===== config.mk =====
export PLATFORM = ihp-sg13g2
export DESIGN_NAME = oct_scan_sequencer_flat
export DESIGN_NICKNAME = d
export VERILOG_FILES = /design/src/rtl/oct_scan_sequencer_pkg.sv /design/src/rtl/oct_scan_sequencer_if.sv /design/src/rtl/oct_scan_sequencer_cfg_regs.sv /design/src/rtl/oct_scan_sequencer.sv /design/src/flat_wrapper.sv
export SDC_FILE = /design/constraint.sdc
export NUM_CORES = 1
export LEC_CHECK = 0
export BUFFER_PORTS_ARGS = -buffer_cell sg13g2_buf_2
export CAP_MARGIN = 20
export CORE_UTILIZATION = 63
export CTS_CLUSTER_DIAMETER = 40
export DETAILED_ROUTE_END_ITERATION = 16
export GPL_TIMING_DRIVEN = 0
export PLACE_DENSITY = 0.88
export SYNTH_ARGS = -nofsm -noshare
export SYNTH_HDL_FRONTEND = slang
export SYNTH_SLANG_ARGS = --single-unit

===== constraint.sdc =====
create_clock -name clk -period 11.45 [get_ports clk]
set_input_delay 2.29 -clock clk [delete_from_list [all_inputs] [get_ports clk]]
set_output_delay 2.29 -clock clk [all_outputs]
set_load 0.005 [all_outputs]

===== src/rtl/oct_scan_sequencer_pkg.sv =====
// Shared types and constants for the OCT scan sequencer.
package oct_seq_pkg;

  typedef enum logic [2:0] {
    S_IDLE  = 3'd0,
    S_LOAD  = 3'd1,
    S_ARM   = 3'd2,
    S_RUN   = 3'd3,
    S_GAP   = 3'd4,
    S_DONE  = 3'd5,
    S_ABORT = 3'd6,
    S_FAULT = 3'd7
  } seq_state_t;

  localparam logic [2:0] ADDR_XPTS   = 3'd0;
  localparam logic [2:0] ADDR_XBLK   = 3'd1;
  localparam logic [2:0] ADDR_YPTS   = 3'd2;
  localparam logic [2:0] ADDR_CPP    = 3'd3;
  localparam logic [2:0] ADDR_DELAY  = 3'd4;
  localparam logic [2:0] ADDR_FRAMES = 3'd5;
  localparam logic [2:0] ADDR_GAP    = 3'd6;

  // Shortest inter-frame dwell; gives the generator time to drop its finished flag.
  localparam int GAP_MIN_DEF   = 2;
  // Number of cycles the generator is held in reset on abort or watchdog fault.
  localparam int ABORT_RST_CYC = 2;

endpackage


===== src/rtl/oct_scan_sequencer_if.sv =====
// Bus bundle between a host/generator side (master) and the sequencer (slave).
interface oct_seq_if #(parameter int CW = 16) ();

  logic          cfg_we;
  logic [2:0]    cfg_addr;
  logic [CW-1:0] cfg_wdata;
  logic          start;
  logic          abort;
  logic          gen_finished;

  logic          gen_data_rdy;
  logic          gen_rstn;
  logic [CW-1:0] gen_xpoints;
  logic [CW-1:0] gen_xblock;
  logic [CW-1:0] gen_ypoints;
  logic [CW-1:0] gen_cpp;
  logic [CW-1:0] gen_delay;
  logic          busy;
  logic [CW-1:0] frame_cnt;
  logic          done;
  logic          fault;

  modport master (
    output cfg_we, cfg_addr, cfg_wdata, start, abort, gen_finished,
    input  gen_data_rdy, gen_rstn, gen_xpoints, gen_xblock, gen_ypoints,
           gen_cpp, gen_delay, busy, frame_cnt, done, fault
  );

  modport slave (
    input  cfg_we, cfg_addr, cfg_wdata, start, abort, gen_finished,
    output gen_data_rdy, gen_rstn, gen_xpoints, gen_xblock, gen_ypoints,
           gen_cpp, gen_delay, busy, frame_cnt, done, fault
  );

endinterface


===== src/rtl/oct_scan_sequencer_cfg_regs.sv =====
// Shadow configuration register file; writes land here at any time and are
// only copied to the generator-facing registers when a scan starts.
module oct_seq_cfg_regs
  import oct_seq_pkg::*;
#(
  parameter int CW = 16
) (
  input  logic          clk,
  input  logic          rst,
  input  logic          we,
  input  logic [2:0]    addr,
  input  logic [CW-1:0] wdata,
  output logic [CW-1:0] xpoints,
  output logic [CW-1:0] xblock,
  output logic [CW-1:0] ypoints,
  output logic [CW-1:0] cpp,
  output logic [CW-1:0] delay,
  output logic [CW-1:0] frames,
  output logic [CW-1:0] gap
);

  // Address decode and write; address 7 is not mapped and is dropped.
  always_ff @(posedge clk or posedge rst) begin
    if (rst) begin
      xpoints <= '0;
      xblock  <= '0;
      ypoints <= '0;
      cpp     <= '0;
      delay   <= '0;
      frames  <= '0;
      gap     <= '0;
    end else if (we) begin
      case (addr)
        ADDR_XPTS:   xpoints <= wdata;
        ADDR_XBLK:   xblock  <= wdata;
        ADDR_YPTS:   ypoints <= wdata;
        ADDR_CPP:    cpp     <= wdata;
        ADDR_DELAY:  delay   <= wdata;
        ADDR_FRAMES: frames  <= wdata;
        ADDR_GAP:    gap     <= wdata;
        default:     ;
      endcase
    end
  end

endmodule


===== src/rtl/oct_scan_sequencer.sv =====
// Multi-frame OCT scan sequencer: launches one generator frame per ARM, counts
// finished frames, inserts an inter-frame gap and handles abort.
// Optional feature macro: OCT_SEQ_WATCHDOG_EN (RUN-state timeout -> FAULT).
//
// state | meaning
// IDLE  | waiting for start
// LOAD  | copy shadow config to active regs, clear frame count
// ARM   | gen_data_rdy high for this cycle
// RUN   | waiting for rising edge of gen_finished
// GAP   | inter-frame dwell of max(gap, GAP_MIN) cycles
// DONE  | done high for this cycle
// ABORT | generator held in reset for ABORT_RST_CYC cycles
// FAULT | watchdog tripped; held busy until abort
module oct_scan_sequencer
  import oct_seq_pkg::*;
#(
  parameter int CW      = 16,
  parameter int GAP_MIN = GAP_MIN_DEF
`ifdef OCT_SEQ_WATCHDOG_EN
  , parameter int WDOG_CYC = 2**24
`endif
) (
  input logic       clk,
  input logic       rst,
  oct_seq_if.slave  bus
);

  localparam logic [CW-1:0] GAP_MIN_W = CW'(GAP_MIN);
  localparam logic [1:0]    RST_LAST  = 2'(ABORT_RST_CYC - 1);

  logic [CW-1:0] sh_xpoints, sh_xblock, sh_ypoints, sh_cpp, sh_delay, sh_frames, sh_gap;
  logic [CW-1:0] act_xpoints, act_xblock, act_ypoints, act_cpp, act_delay;
  logic [CW-1:0] frames_q, gap_q, gap_cnt, frame_cnt_q;
  logic [CW-1:0] frame_nxt, dwell;
  logic [1:0]    rst_cnt;
  logic          data_rdy_q, rstn_q, busy_q, done_q;
  logic          fin_q, fin_rise;
  seq_state_t    state;

`ifdef OCT_SEQ_WATCHDOG_EN
  localparam logic [31:0] WDOG_LAST = 32'(WDOG_CYC - 1);
  logic [31:0] wdog_cnt;
  logic        fault_q;
`endif

  oct_seq_cfg_regs #(.CW(CW)) u_cfg_regs (
    .clk     (clk),
    .rst     (rst),
    .we      (bus.cfg_we),
    .addr    (bus.cfg_addr),
    .wdata   (bus.cfg_wdata),
    .xpoints (sh_xpoints),
    .xblock  (sh_xblock),
    .ypoints (sh_ypoints),
    .cpp     (sh_cpp),
    .delay   (sh_delay),
    .frames  (sh_frames),
    .gap     (sh_gap)
  );

  assign fin_rise  = bus.gen_finished & ~fin_q;
  assign frame_nxt = frame_cnt_q + 1'b1;
  // Unsigned compare: a gap shorter than GAP_MIN is stretched to GAP_MIN.
  assign dwell     = (gap_q < GAP_MIN_W) ? GAP_MIN_W : gap_q;

  // Previous value of gen_finished for rising-edge detection.
  always_ff @(posedge clk or posedge rst) begin
    if (rst) fin_q <= 1'b0;
    else     fin_q <= bus.gen_finished;
  end

  // Sequencer FSM with registered outputs.
  always_ff @(posedge clk or posedge rst) begin
    if (rst) begin
      state       <= S_IDLE;
      act_xpoints <= '0;
      act_xblock  <= '0;
      act_ypoints <= '0;
      act_cpp     <= '0;
      act_delay   <= '0;
      frames_q    <= '0;
      gap_q       <= '0;
      gap_cnt     <= '0;
      frame_cnt_q <= '0;
      rst_cnt     <= '0;
      data_rdy_q  <= 1'b0;
      rstn_q      <= 1'b0;
      busy_q      <= 1'b0;
      done_q      <= 1'b0;
`ifdef OCT_SEQ_WATCHDOG_EN
      wdog_cnt    <= '0;
      fault_q     <= 1'b0;
`endif
    end else begin
      data_rdy_q <= 1'b0;
      done_q     <= 1'b0;
      rstn_q     <= 1'b1;
      // Abort wins over everything, including a same-cycle finished edge.
      if (bus.abort && state != S_IDLE && state != S_FAULT) begin
        state   <= S_ABORT;
        rstn_q  <= 1'b0;
        rst_cnt <= '0;
        busy_q  <= 1'b1;
      end else begin
        case (state)
          S_IDLE: begin
            if (bus.start && !bus.abort) begin
              state  <= S_LOAD;
              busy_q <= 1'b1;
            end
          end
          S_LOAD: begin
            act_xpoints <= sh_xpoints;
            act_xblock  <= sh_xblock;
            act_ypoints <= sh_ypoints;
            act_cpp     <= sh_cpp;
            act_delay   <= sh_delay;
            frames_q    <= sh_frames;
            gap_q       <= sh_gap;
            frame_cnt_q <= '0;
            state       <= S_ARM;
            data_rdy_q  <= 1'b1;
          end
          S_ARM: begin
            state <= S_RUN;
`ifdef OCT_SEQ_WATCHDOG_EN
            wdog_cnt <= '0;
`endif
          end
          S_RUN: begin
            if (fin_rise) begin
              frame_cnt_q <= frame_nxt;
              if (frames_q != '0 && frame_nxt == frames_q) begin
                state  <= S_DONE;
                done_q <= 1'b1;
              end else begin
                state   <= S_GAP;
                gap_cnt <= dwell - 1'b1;
              end
            end
`ifdef OCT_SEQ_WATCHDOG_EN
            else if (wdog_cnt == WDOG_LAST) begin
              state   <= S_FAULT;
              fault_q <= 1'b1;
              rstn_q  <= 1'b0;
              rst_cnt <= '0;
            end else begin
              wdog_cnt <= wdog_cnt + 1'b1;
            end
`endif
          end
          S_GAP: begin
            if (gap_cnt == '0) begin
              state      <= S_ARM;
              data_rdy_q <= 1'b1;
            end else begin
              gap_cnt <= gap_cnt - 1'b1;
            end
          end
          S_DONE: begin
            state  <= S_IDLE;
            busy_q <= 1'b0;
          end
          S_ABORT: begin
            if (rst_cnt == RST_LAST) begin
              state  <= S_IDLE;
              busy_q <= 1'b0;
            end else begin
              rst_cnt <= rst_cnt + 1'b1;
              rstn_q  <= 1'b0;
            end
          end
          S_FAULT: begin
`ifdef OCT_SEQ_WATCHDOG_EN
            if (bus.abort) begin
              state   <= S_IDLE;
              busy_q  <= 1'b0;
              fault_q <= 1'b0;
            end else if (rst_cnt != RST_LAST) begin
              rst_cnt <= rst_cnt + 1'b1;
              rstn_q  <= 1'b0;
            end
`else
            state  <= S_IDLE;
            busy_q <= 1'b0;
`endif
          end
          default: state <= S_IDLE;
        endcase
      end
    end
  end

  assign bus.gen_data_rdy = data_rdy_q;
  assign bus.gen_rstn     = rstn_q;
  assign bus.gen_xpoints  = act_xpoints;
  assign bus.gen_xblock   = act_xblock;
  assign bus.gen_ypoints  = act_ypoints;
  assign bus.gen_cpp      = act_cpp;
  assign bus.gen_delay    = act_delay;
  assign bus.busy         = busy_q;
  assign bus.frame_cnt    = frame_cnt_q;
  assign bus.done         = done_q;
`ifdef OCT_SEQ_WATCHDOG_EN
  assign bus.fault        = fault_q;
`else
  assign bus.fault        = 1'b0;
`endif

endmodule

===== src/flat_wrapper.sv =====
// flat-port wrapper written by rule: the top's interface ports become plain ports
module oct_scan_sequencer_flat import oct_seq_pkg::*;
#(
  parameter int CW      = 16,
  parameter int GAP_MIN = GAP_MIN_DEF

)
  (clk, rst, bus_cfg_we, bus_cfg_addr, bus_cfg_wdata, bus_start, bus_abort, bus_gen_finished, bus_gen_data_rdy, bus_gen_rstn, bus_gen_xpoints, bus_gen_xblock, bus_gen_ypoints, bus_gen_cpp, bus_gen_delay, bus_busy, bus_frame_cnt, bus_done, bus_fault);
  oct_seq_if #(.CW(CW)) bus_i ();
  input logic clk;
  input logic rst;
  input wire logic [$bits(bus_i.cfg_we)-1:0] bus_cfg_we;
  input wire logic [$bits(bus_i.cfg_addr)-1:0] bus_cfg_addr;
  input wire logic [$bits(bus_i.cfg_wdata)-1:0] bus_cfg_wdata;
  input wire logic [$bits(bus_i.start)-1:0] bus_start;
  input wire logic [$bits(bus_i.abort)-1:0] bus_abort;
  input wire logic [$bits(bus_i.gen_finished)-1:0] bus_gen_finished;
  output wire logic [$bits(bus_i.gen_data_rdy)-1:0] bus_gen_data_rdy;
  output wire logic [$bits(bus_i.gen_rstn)-1:0] bus_gen_rstn;
  output wire logic [$bits(bus_i.gen_xpoints)-1:0] bus_gen_xpoints;
  output wire logic [$bits(bus_i.gen_xblock)-1:0] bus_gen_xblock;
  output wire logic [$bits(bus_i.gen_ypoints)-1:0] bus_gen_ypoints;
  output wire logic [$bits(bus_i.gen_cpp)-1:0] bus_gen_cpp;
  output wire logic [$bits(bus_i.gen_delay)-1:0] bus_gen_delay;
  output wire logic [$bits(bus_i.busy)-1:0] bus_busy;
  output wire logic [$bits(bus_i.frame_cnt)-1:0] bus_frame_cnt;
  output wire logic [$bits(bus_i.done)-1:0] bus_done;
  output wire logic [$bits(bus_i.fault)-1:0] bus_fault;
  assign bus_i.cfg_we = bus_cfg_we;
  assign bus_i.cfg_addr = bus_cfg_addr;
  assign bus_i.cfg_wdata = bus_cfg_wdata;
  assign bus_i.start = bus_start;
  assign bus_i.abort = bus_abort;
  assign bus_i.gen_finished = bus_gen_finished;
  assign bus_gen_data_rdy = bus_i.gen_data_rdy;
  assign bus_gen_rstn = bus_i.gen_rstn;
  assign bus_gen_xpoints = bus_i.gen_xpoints;
  assign bus_gen_xblock = bus_i.gen_xblock;
  assign bus_gen_ypoints = bus_i.gen_ypoints;
  assign bus_gen_cpp = bus_i.gen_cpp;
  assign bus_gen_delay = bus_i.gen_delay;
  assign bus_busy = bus_i.busy;
  assign bus_frame_cnt = bus_i.frame_cnt;
  assign bus_done = bus_i.done;
  assign bus_fault = bus_i.fault;
  oct_scan_sequencer #(.CW(CW), .GAP_MIN(GAP_MIN)) u_core (.clk(clk), .rst(rst), .bus(bus_i));
endmodule

==> results of run 1 <==
logic make-up (layout without fill, tap and decap cells):
| group | after synthesis | count (layout) | share of synthesized area (%) |
|---|---|---|---|
| compound gates | 117 | 117 | 5.459 |
| other cells | 1 | 1 | 0.03345 |
| buf+inv | 119 | 382 | 4.549 |
| simple gates | 206 | 206 | 8.630 |
| xor+xnor | 28 | 28 | 1.873 |
| mux | 232 | 232 | 19.40 |
| flops | 266 | 266 | 60.06 |
final cells by class:
type / count / area [sq um]
clock buffer: 54 / 2166
sequential: 266 / 13030
buffer: 87 / 812.9
fill: 1164 / 8054
tie: 1 / 7.258
clock inverter: 17 / 110.7
inverter: 32 / 174.2
multi-input combinational: 583 / 7673
timing repair buffer: 192 / 1588
Yosys cell counts (8+ instances only):
cell and number:
and2_1 8, a21oi_1 31, nand2_1 49, xor2_1 10, dfrbpq_1 266, xnor2_1 18, a21o_1 9, a221oi_1 9
nor2b_1 11, a22oi_1 11, inv_1 32, buf_1 72, nor3_1 24, mux2_1 232, o21ai_1 53, nor4_1 14
or2_1 9, nand3_1 15, nor2_1 39
critical path: stages:
cell,delay (ns)
buf_1,0.09
buf_1,0.17
nor2_1,0.13
nand3b_1,0.07
buf_1,0.14
buf_1,0.14
buf_1,0.26
buf_1,0.18
buf_1,0.27
mux2_1,0.23
routing by layer:
metal | track usage (%) | vias up
Metal3 | 17.44 | 224
Metal4 | 0.4060 | 2
Metal2 | 29.01 | 3972
Metal5 | 0 | -
Metal1 | - | 4103
placed cells by master, fill, tap and decap left out, types with 14 or more instances in the layout:
cell      synthesis  layout
inv_1            32      43
mux2_1          232     232
buf_16            1      42
o21ai_1          53      53
dfrbpq_1        266     266
nand3_1          15      15
buf_1            72     157
nor4_1           14      14
buf_2             4     111
nor2_1           39      39
nand2_1          49      49
a21oi_1          31      31
buf_8             7      20
xnor2_1          18      18
nor3_1           24      24
path summary, 6_finish.rpt:
kind / from / endpoint / slack (ns)
min in group asynchronous: rst / u_core.bus.frame_cnt[6] / 2.56
max in group asynchronous: rst / u_core.u_cfg_regs.frames[1] / 8.08
worst min-delay path: u_core.rst_cnt[1] / u_core.rst_cnt[1] / 0.30
worst max register to register: u_core.bus.frame_cnt[0] / u_core.gap_cnt[9] / 8.90
worst min register to register: u_core.rst_cnt[1] / u_core.rst_cnt[1] / 0.30
worst max-delay path: bus_abort / u_core.bus.gen_ypoints[10] / 7.66
stage by stage:
stage	utilization, %	hold slack (ns)	power (W)
CTS	76.04	0.2914	0.003391
detailed placement	69.27	0.2839	0.002485
global placement	67.43	0.2787	0.002459
global route	76.04	0.3018	0.003516
finish	76.04	0.2986	0.003395
floorplan	-	0.2641	0.002239
power breakdown:
part,internal [W],total (W),switching (W)
Clock,0.000607,0.000899,0.000291
Combinational,0.000354,0.000672,0.000318
Sequential,0.00168,0.00183,0.000146
==> results.json, run 1 <==
{
  "drt_iter0_drc": 552,
  "first_pass_iters": 5,
  "fin_tns_setup_ns": 0,
  "grt_max_degree": 9,
  "start_util_pct": 64.55,
  "cts_tree": "done",
  "ys_types": 34,
  "ys_seq_area_share_pct": 60.06,
  "worstPathRequired_ns": 11.63,
  "nets": 1237,
  "grt.total_usage_pct": 11.41,
  "dieArea_sq_mm": 0.04866,
  "dp_cells": 1161,
  "synth_top_area_cell": "dfrbpq_1",
  "drive_gt1_share_pct": 15.50,
  "taps": 0,
  "coreArea_sq_mm": 0.03362,
  "ant_nets": 0,
  "fmax_mhz": 264.0,
  "syn_area_sq_mm": 0.02170,
  "cts.hold.buffers_added": 0,
  "ys_seq_elements": 266,
  "antenna_found_initial": 0,
  "powerDensity_mw_per_mm2": 132.8,
  "wl_metal3_microns": 18140,
  "synth_ff_type": "dfrbpq_1",
  "synth_area_per_cell_sq_um": 22.39,
  "root_buffer": "buf_8",
  "status": "completed",
  "grt_overflow": 0,
  "diodes": 0,
  "drcViolationCount": 0,
  "place.gp.congestion": 0.5245,
  "grt_pass1_vias": 8701,
  "cts.path.max_buffers": 3,
  "dp_hpwl_microns": 29890,
  "slew_headroom_pct": 85.83,
  "wl_metal4_microns": 1529,
  "yosys.area.top_type_share_pct": 60.06,
  "setup_ws_ns": 7.663,
  "path_class": "in -> reg",
  "die_y_microns": 220.6,
  "top_layer": "Metal5",
  "crit_fanout": 8,
  "dr_total_vias": 8301,
  "routed_wl_microns": 41780,
  "finalInstanceArea_sq_mm": 0.02556,
  "leakage_nw": 743.0,
  "hold_path.class": "reg -> reg",
  "syn_inst": 969,
  "pre_cts_ws_ns": 7.432,
  "rsz0062_at_grt": "no",
  "stdcell_count": 1232,
  "fin_crit_ns": 3.787,
  "worstHoldPathCells": 2,
  "avgRoutedWirePerCell_microns": 33.91,
  "grt_pass1_wl_microns": 64030,
  "synth_fp_nets": 994,
  "cap_violations": 0,
  "tightest_slew_ns": 0.3554,
  "period_share_pct": 33.08,
  "hold_viol_final": 0,
  "skew_ns": 0.01235,
  "dpl_cell_area_sq_mm": 0.02329,
  "insertion_delay_ns": 0.31,
  "rows": 48,
  "vias_per_cell": 6.738,
  "yosysWarnings": 1,
  "die_w_microns": 220.6,
  "setup.worst_path.end_class": "flip-flop",
  "wl_metal2_microns": 22110,
  "area_growth_pct": 17.81,
  "ir_worst_vdd_mv": 1.678,
  "drv_slew": 0,
  "cts_setup_buffers": 0,
  "io_pins": 126,
  "h-tree-depth": 3,
  "port_buffers": 107,
  "cp-start-kind": "input port",
  "synthTopCellsByArea": "dfrbpq_1 (60%), mux2_1 (19%), buf_1 (2.4%), o21ai_1 (2.2%), nand2_1 (1.6%)",
  "setup_violations": 0,
  "crit_arrival_ns": 3.97,
  "cts.sinks": 266,
  "cts.clk_slew.worst_paths_ns": 0.03,
  "cts_made_buffers": 49,
  "cts_resized": 0,
  "drv_fanout": 0,
  "worst_r2r_path_depth": 14
}
Power figures use the tool's default switching activity.
==> run 2: changes to the inputs <==
Settings changed: ABC_AREA set to 1, CORE_UTILIZATION 63 to 52, PLACE_DENSITY 0.88 to 0.77.
Clock period 11.45 ns to 3.35 ns, I/O delays scaled along.
==> run 2 against run 1 <==
Net effect: cell count rose by 14%; worst hold slack got worse by 0.013 ns; clock skew fell by 0.0052 ns; synthesized cell count rose by 14%; highest routed layer unchanged.
==> results.json, run 2 <==
{
  "yosysWarnings": 1,
  "cts_resized": 0,
  "fin_util_pct": 65.31,
  "worst_r2r_path_depth": 21,
  "cap_violations": 0,
  "synth_top_area_cell": "dfrbpq_1",
  "die_y_microns": 236.5,
  "syn_inst": 1103,
  "crit_arrival_ns": 2.95,
  "cts.path.max_buffers": 3,
  "taps": 0,
  "setup_ws_ns": 0.5909,
  "drive_gt1_share_pct": 17.92,
  "hold_path.class": "reg -> reg",
  "grt.total_usage_pct": 9.785,
  "port_buffers": 124,
  "drv_fanout": 0,
  "period_share_pct": 82.36,
  "final_cell_mix": "dfrbpq_1 (266), nand2_1 (218), o21ai_1 (146)",
  "yosys.area.top_type_share_pct": 61.72,
  "ys_seq_elements": 266,
  "leakage_nw": 1075,
  "coreArea_sq_mm": 0.03953,
  "r2r-start": "u_core.state[2]",
  "cts_setup_buffers": 0,
  "synthTopCellsByArea": "dfrbpq_1 (62%), mux2_1 (8.4%), nand2_1 (7.5%), o21ai_1 (6.3%), inv_1 (1.8%)",
  "root_buffer": "buf_8",
  "wl_metal2_microns": 22120,
  "start_util_pct": 53.41,
  "routed_wl_microns": 41510,
  "mostFrequentLayoutCell": "dfrbpq_1",
  "hold_start": "u_core.u_cfg_regs.gap[5]",
  "ant_nets": 0,
  "whs_ns": 0.2860,
  "cts_tree": "done",
  "cts_made_buffers": 54,
  "finalInstanceArea_sq_mm": 0.02582,
  "setup_violations": 0,
  "fin_crit_ns": 2.759,
  "avgRoutedWirePerCell_microns": 29.52,
  "dieArea_sq_mm": 0.05593,
  "crit_fanout": 8,
  "cts.sinks": 266,
  "pre_cts_ws_ns": 0.6183,
  "cp-startpoint": "u_core.state[2]",
  "wl_metal3_microns": 18370,
  "die_w_microns": 236.5,
  "io_pins": 126,
  "rsz0062_at_grt": "no",
  "status": "completed",
  "cp-start-kind": "flip-flop",
  "fmax_mhz": 362.4,
  "skew_ns": 0.007123,
  "antenna_found_initial": 0,
  "hold_viol_final": 0,
  "insertion_delay_ns": 0.32,
  "nets": 1399,
  "h-tree-depth": 3,
  "grt_pass1_wl_microns": 64230,
  "powerDensity_mw_per_mm2": 452.8,
  "tightest_slew_ns": 0.3589,
  "worstHoldPathCells": 2,
  "ys_types": 28,
  "first_pass_iters": 5,
  "dpl_cell_area_sq_mm": 0.02290,
  "path_class": "reg -> reg",
  "grt_max_degree": 9,
  "dr_total_vias": 8791,
  "grt_pass1_vias": 9059,
  "synth_ff_type": "dfrbpq_1",
  "worstPathRequired_ns": 3.55,
  "area_growth_pct": 22.29,
  "syn_area_sq_mm": 0.02111,
  "ir_worst_vdd_mv": 8.934,
  "diodes": 0,
  "synth_top_cells_by_count": "dfrbpq_1 (266), nand2_1 (218), o21ai_1 (146)",
  "vias_per_cell": 6.252,
  "place.gp.congestion": 0.5357,
  "slew_headroom_pct": 85.68,
  "grt_overflow": 0,
  "setup.worst_path.end_class": "flip-flop",
  "stdcell_count": 1406,
  "synth_fp_nets": 1128,
  "drt_iter0_drc": 511,
  "cts.clk_slew.worst_paths_ns": 0.02,
  "rows": 52,
  "synth_most_common_cell": "dfrbpq_1",
  "wl_metal4_microns": 1014,
  "cts.hold.buffers_added": 0,
  "dp_hpwl_microns": 30950,
  "drcViolationCount": 0,
  "drv_slew": 0,
  "synth_area_per_cell_sq_um": 19.14,
  "dp_cells": 1318,
  "ys_seq_area_share_pct": 61.72
}
-- run 2: changes by cell type in the layout (fill, tap and decap cells not counted), sizes merged, moves of 22 or more --
| cell | delta |
|---|---|
| o21ai | +93 |
| mux2 | -134 |
| inv | +42 |
| nand3 | +22 |
| nand4 | +22 |
| nand2 | +191 |
-- run 2: worst paths after layout --
kind                                       endpoint  slack [ns]
setup reg to reg                  u_core.gap_cnt[4]        0.59
max in group asynchronous        u_core.gap_cnt[12]        1.73
setup / recovery                  u_core.gap_cnt[4]        0.59
hold / removal             u_core.u_cfg_regs.gap[5]        0.29
min in group asynchronous  u_core.u_cfg_regs.gap[6]        0.86
hold reg to reg            u_core.u_cfg_regs.gap[5]        0.29
-- run 2: area by class of cell --
cell class | instances | area (sq um)
flip-flops and latches | 266 | 13030
fillers | 1762 | 13710
clock buffers | 69 | 2781
plain buffers | 53 | 517.1
tie cells | 1 | 7.258
inverters | 72 | 401.0
multi-input cells | 711 | 7158
clock inverters | 19 | 137.9
repair buffers | 215 | 1785
-- run 2: cell families after synthesis --
logic type / after synthesis / share of synthesized area (%)
flops: 266 / 61.72
other cells: 1 / 0.03438
mux: 98 / 8.422
buf+inv: 125 / 4.340
xor+xnor: 23 / 1.581
simple gates: 415 / 16.38
compound gates: 175 / 7.520
-- run 2: through the flow --
step | TNS (ns) | power (W)
after floorplan | 0 | 0.007187
after global placement | -160.20 | 0.007863
after detailed placement | 0 | 0.007934
after CTS | 0 | 0.01170
after global routing | 0 | 0.01211
final | 0 | 0.01169
-- run 2: report_power, final --
part	internal, W	switching [W]	total [W]
Combinational	0.000961	0.000973	0.00193
Sequential	0.00558	0.000404	0.00599
Clock	0.00266	0.00111	0.00377
-- run 2: critical path, cell delays in order (launching register included) --
cell and delay [ns]:
dfrbpq_1 0.18, buf_8 0.09, inv_4 0.03, nor3_2 0.15, buf_8 0.12, buf_1 0.16, buf_1 0.13, buf_1 0.20
nand2b_1 0.11, o21ai_1 0.05, inv_1 0.09, nor3_2 0.16, nand4_1 0.21, nor3_2 0.12, nand3_1 0.09, buf_2 0.13
nand3_1 0.08, buf_8 0.10, buf_16 0.07, buf_1 0.22, nand2_2 0.09, nand2_2 0.04
-- run 2: per-layer routing --
layer / share of wire [%] / GRT usage (%)
Metal5: 0.0048 / 0
Metal4: 2.4 / 0.1396
Metal3: 44 / 15.60
Metal2: 53 / 24.24
==> run 3: changes to the inputs <==
Clock period 3.35 ns to 2.4 ns, I/O delays scaled along.
==> run 3 against run 2 <==
Net effect: core utilization grew 0.61 points; critical path depth is the same; clock skew increased by 0.0033 ns; combinational power rose by 49%; die area is the same.
==> results.json, run 3 (same netlist as run 2, synthesis figures left out) <==
{
  "ir_worst_vdd_mv": 8.375,
  "drt_iter0_drc": 528,
  "port_buffers": 124,
  "grt_pass1_vias": 9095,
  "grt.total_usage_pct": 9.776,
  "cap_violations": 0,
  "cts_made_buffers": 54,
  "path_cells": "buf_8 -> inv_4 -> nor3_2 -> buf_8 -> buf_4 -> nand2b_1 -> o21ai_1 -> nand4_1 -> nor3_2 -> nand4_1 -> buf_1 -> buf_1 -> buf_1 -> buf_1 -> buf_1 -> buf_1 -> buf_1 -> buf_1 -> nand2_1 -> nand4_1 -> nand2_2",
  "dieArea_sq_mm": 0.05593,
  "tightest_slew_ns": 0.3544,
  "vias_per_cell": 6.254,
  "combPwrFrac_pct": 17.5,
  "diodes": 0,
  "drv_fanout": 0,
  "avgRoutedWirePerCell_microns": 29.31,
  "fin_util_pct": 65.92,
  "drv_slew": 0,
  "die_w_microns": 236.5,
  "place.gp.congestion": 0.5377,
  "wl_metal2_microns": 22200,
  "rows": 52,
  "io_pins": 126,
  "coreArea_sq_mm": 0.03953,
  "worstPathRequired_ns": 2.59,
  "wl_metal3_microns": 18380,
  "area_growth_pct": 23.43,
  "antenna_found_initial": 0,
  "root_buffer": "buf_8",
  "hold_path.class": "in -> reg",
  "slew_headroom_pct": 85.86,
  "cpLargestDelayFamily": "simple AND/OR/NAND/NOR gates",
  "crit_fanout": 8,
  "pwr-share-clk_pct": 31.5,
  "leakage_nw": 1058,
  "wl_metal4_microns": 1397,
  "ant_nets": 0,
  "whs_ns": 0.2786,
  "dr_total_vias": 8962,
  "r2r-start": "u_core.state[2]",
  "die_y_microns": 236.5,
  "slowest_delay_ns": 0.22,
  "sw_frac_of_total_pct": 21.60,
  "cts.clk_slew.worst_paths_ns": 0.02,
  "cts.path.max_buffers": 3,
  "nets": 1428,
  "final_cell_mix": "dfrbpq_1 (263), nand2_1 (212), buf_1 (155)",
  "crit_arrival_ns": 2.46,
  "skew_ns": 0.01042,
  "setup.worst_path.end_class": "flip-flop",
  "start_util_pct": 53.41,
  "routed_wl_microns": 42010,
  "dp_hpwl_microns": 30970,
  "pwr-share-seq_pct": 51.0,
  "grt_overflow": 0,
  "grt_pass1_wl_microns": 63760,
  "fmax_mhz": 440.7,
  "cp-startpoint": "u_core.state[2]",
  "setup_violations": 0,
  "h-tree-depth": 3,
  "first_pass_iters": 5,
  "status": "completed",
  "critPathSlowestCell": "nand4_1",
  "path_class": "reg -> reg",
  "hold_viol_final": 0,
  "period_share_pct": 94.54,
  "insertion_delay_ns": 0.32,
  "grt_max_degree": 9,
  "p_switching_w": 0.003540,
  "p_int_w": 0.01285,
  "powerDensity_mw_per_mm2": 629.0,
  "taps": 0,
  "cp-start-kind": "flip-flop",
  "cts.sinks": 266,
  "cts_tree": "done",
  "fin_crit_ns": 2.269,
  "mostFrequentLayoutCell": "dfrbpq_1",
  "drcViolationCount": 0,
  "drive_gt1_share_pct": 18.84,
  "hold_start": "bus_gen_finished",
  "critPathBufInv": 12,
  "crit_top_cell": "buf_1"
}
run 3: cell types whose count changed in the layout (fill, tap and decap cells not counted), sizes merged:
cell / delta
buf: +27
run 3: worst register-to-register path, stage by stage, from the launching register on:
cell and delay [ns]:
dfrbpq_2 0.19, buf_8 0.08, inv_4 0.03, nor3_2 0.14, buf_8 0.12, buf_4 0.10
nand2b_1 0.06, o21ai_1 0.10, nand4_1 0.22, nor3_2 0.16, nand4_1 0.13, buf_1 0.10
buf_1 0.06, buf_1 0.07, buf_1 0.07, buf_1 0.07, buf_1 0.07, buf_1 0.07
buf_1 0.08, nand2_1 0.05, nand4_1 0.13, nand2_2 0.07
run 3: final cells by class:
type,instances,area [sq um]
multi-input cells,711,7198
fillers,1786,13470
inverters,72,408.2
repair buffers,245,2058
clock inverters,19,137.9
plain buffers,52,500.8
flip-flops and latches,266,13040
tie cells,1,7.258
clock buffers,67,2713
run 3: timing repair:
| action | in CTS | in global routing |
|---|---|---|
| resized for setup | 8 | 19 |
| pin swaps | 4 | 13 |
| hold buffers | 0 | 0 |
| setup endpoints to repair | 16 | 15 |
| setup buffers | 14 | 18 |
run 3: final timing paths:
kind | endpoint | slack [ns] | depth (start not counted)
worst max-delay path | u_core.gap_cnt[9] | 0.13 | 21
worst min-delay path | u_core.fin_q | 0.28 | 1
worst max register to register | u_core.gap_cnt[9] | 0.13 | 21
worst min register to register | u_core.rst_cnt[1] | 0.28 | 2
max in group asynchronous | u_core.gap_cnt[15] | 0.91 | 6
min in group asynchronous | u_core.u_cfg_regs.gap[6] | 0.61 | 3
run 3: stage by stage:
step	TNS [ns]	instance area, sq um	power (W)	std cells	worst slack, ns
global route	-0.008645	26060	0.01697	1433	-0.008645
global placement	-0.02089	22240	0.01095	1227	-0.004253
floorplan	0	21120	0.01000	1103	0.4394
CTS	0	25870	0.01634	1416	0.01247
finish	0	26060	0.01639	1433	0.1311
detailed placement	-3.808	22900	0.01109	1317	-0.3947
run 3: metal layers:
| metal | vias up | part of all wire [%] | global-route usage [%] |
|---|---|---|---|
| Metal1 | 4544 | - | - |
| Metal2 | 4192 | 53 | 23.83 |
| Metal3 | 218 | 44 | 15.77 |
| Metal4 | 8 | 3.3 | 0.2869 |
| Metal5 | - | 0.088 | 0 |
run 3: power groups by stage:
stage          Sequential [W]  Clock [W]  Combinational [W]
2_1_floorplan         0.00822          0            0.00178
3_3_place_gp          0.00839          0            0.00256
3_5_place_dp          0.00838          0            0.00271
4_1_cts               0.00836    0.00517            0.00281
5_1_grt               0.00847    0.00534            0.00316
6_report              0.00836    0.00516            0.00287
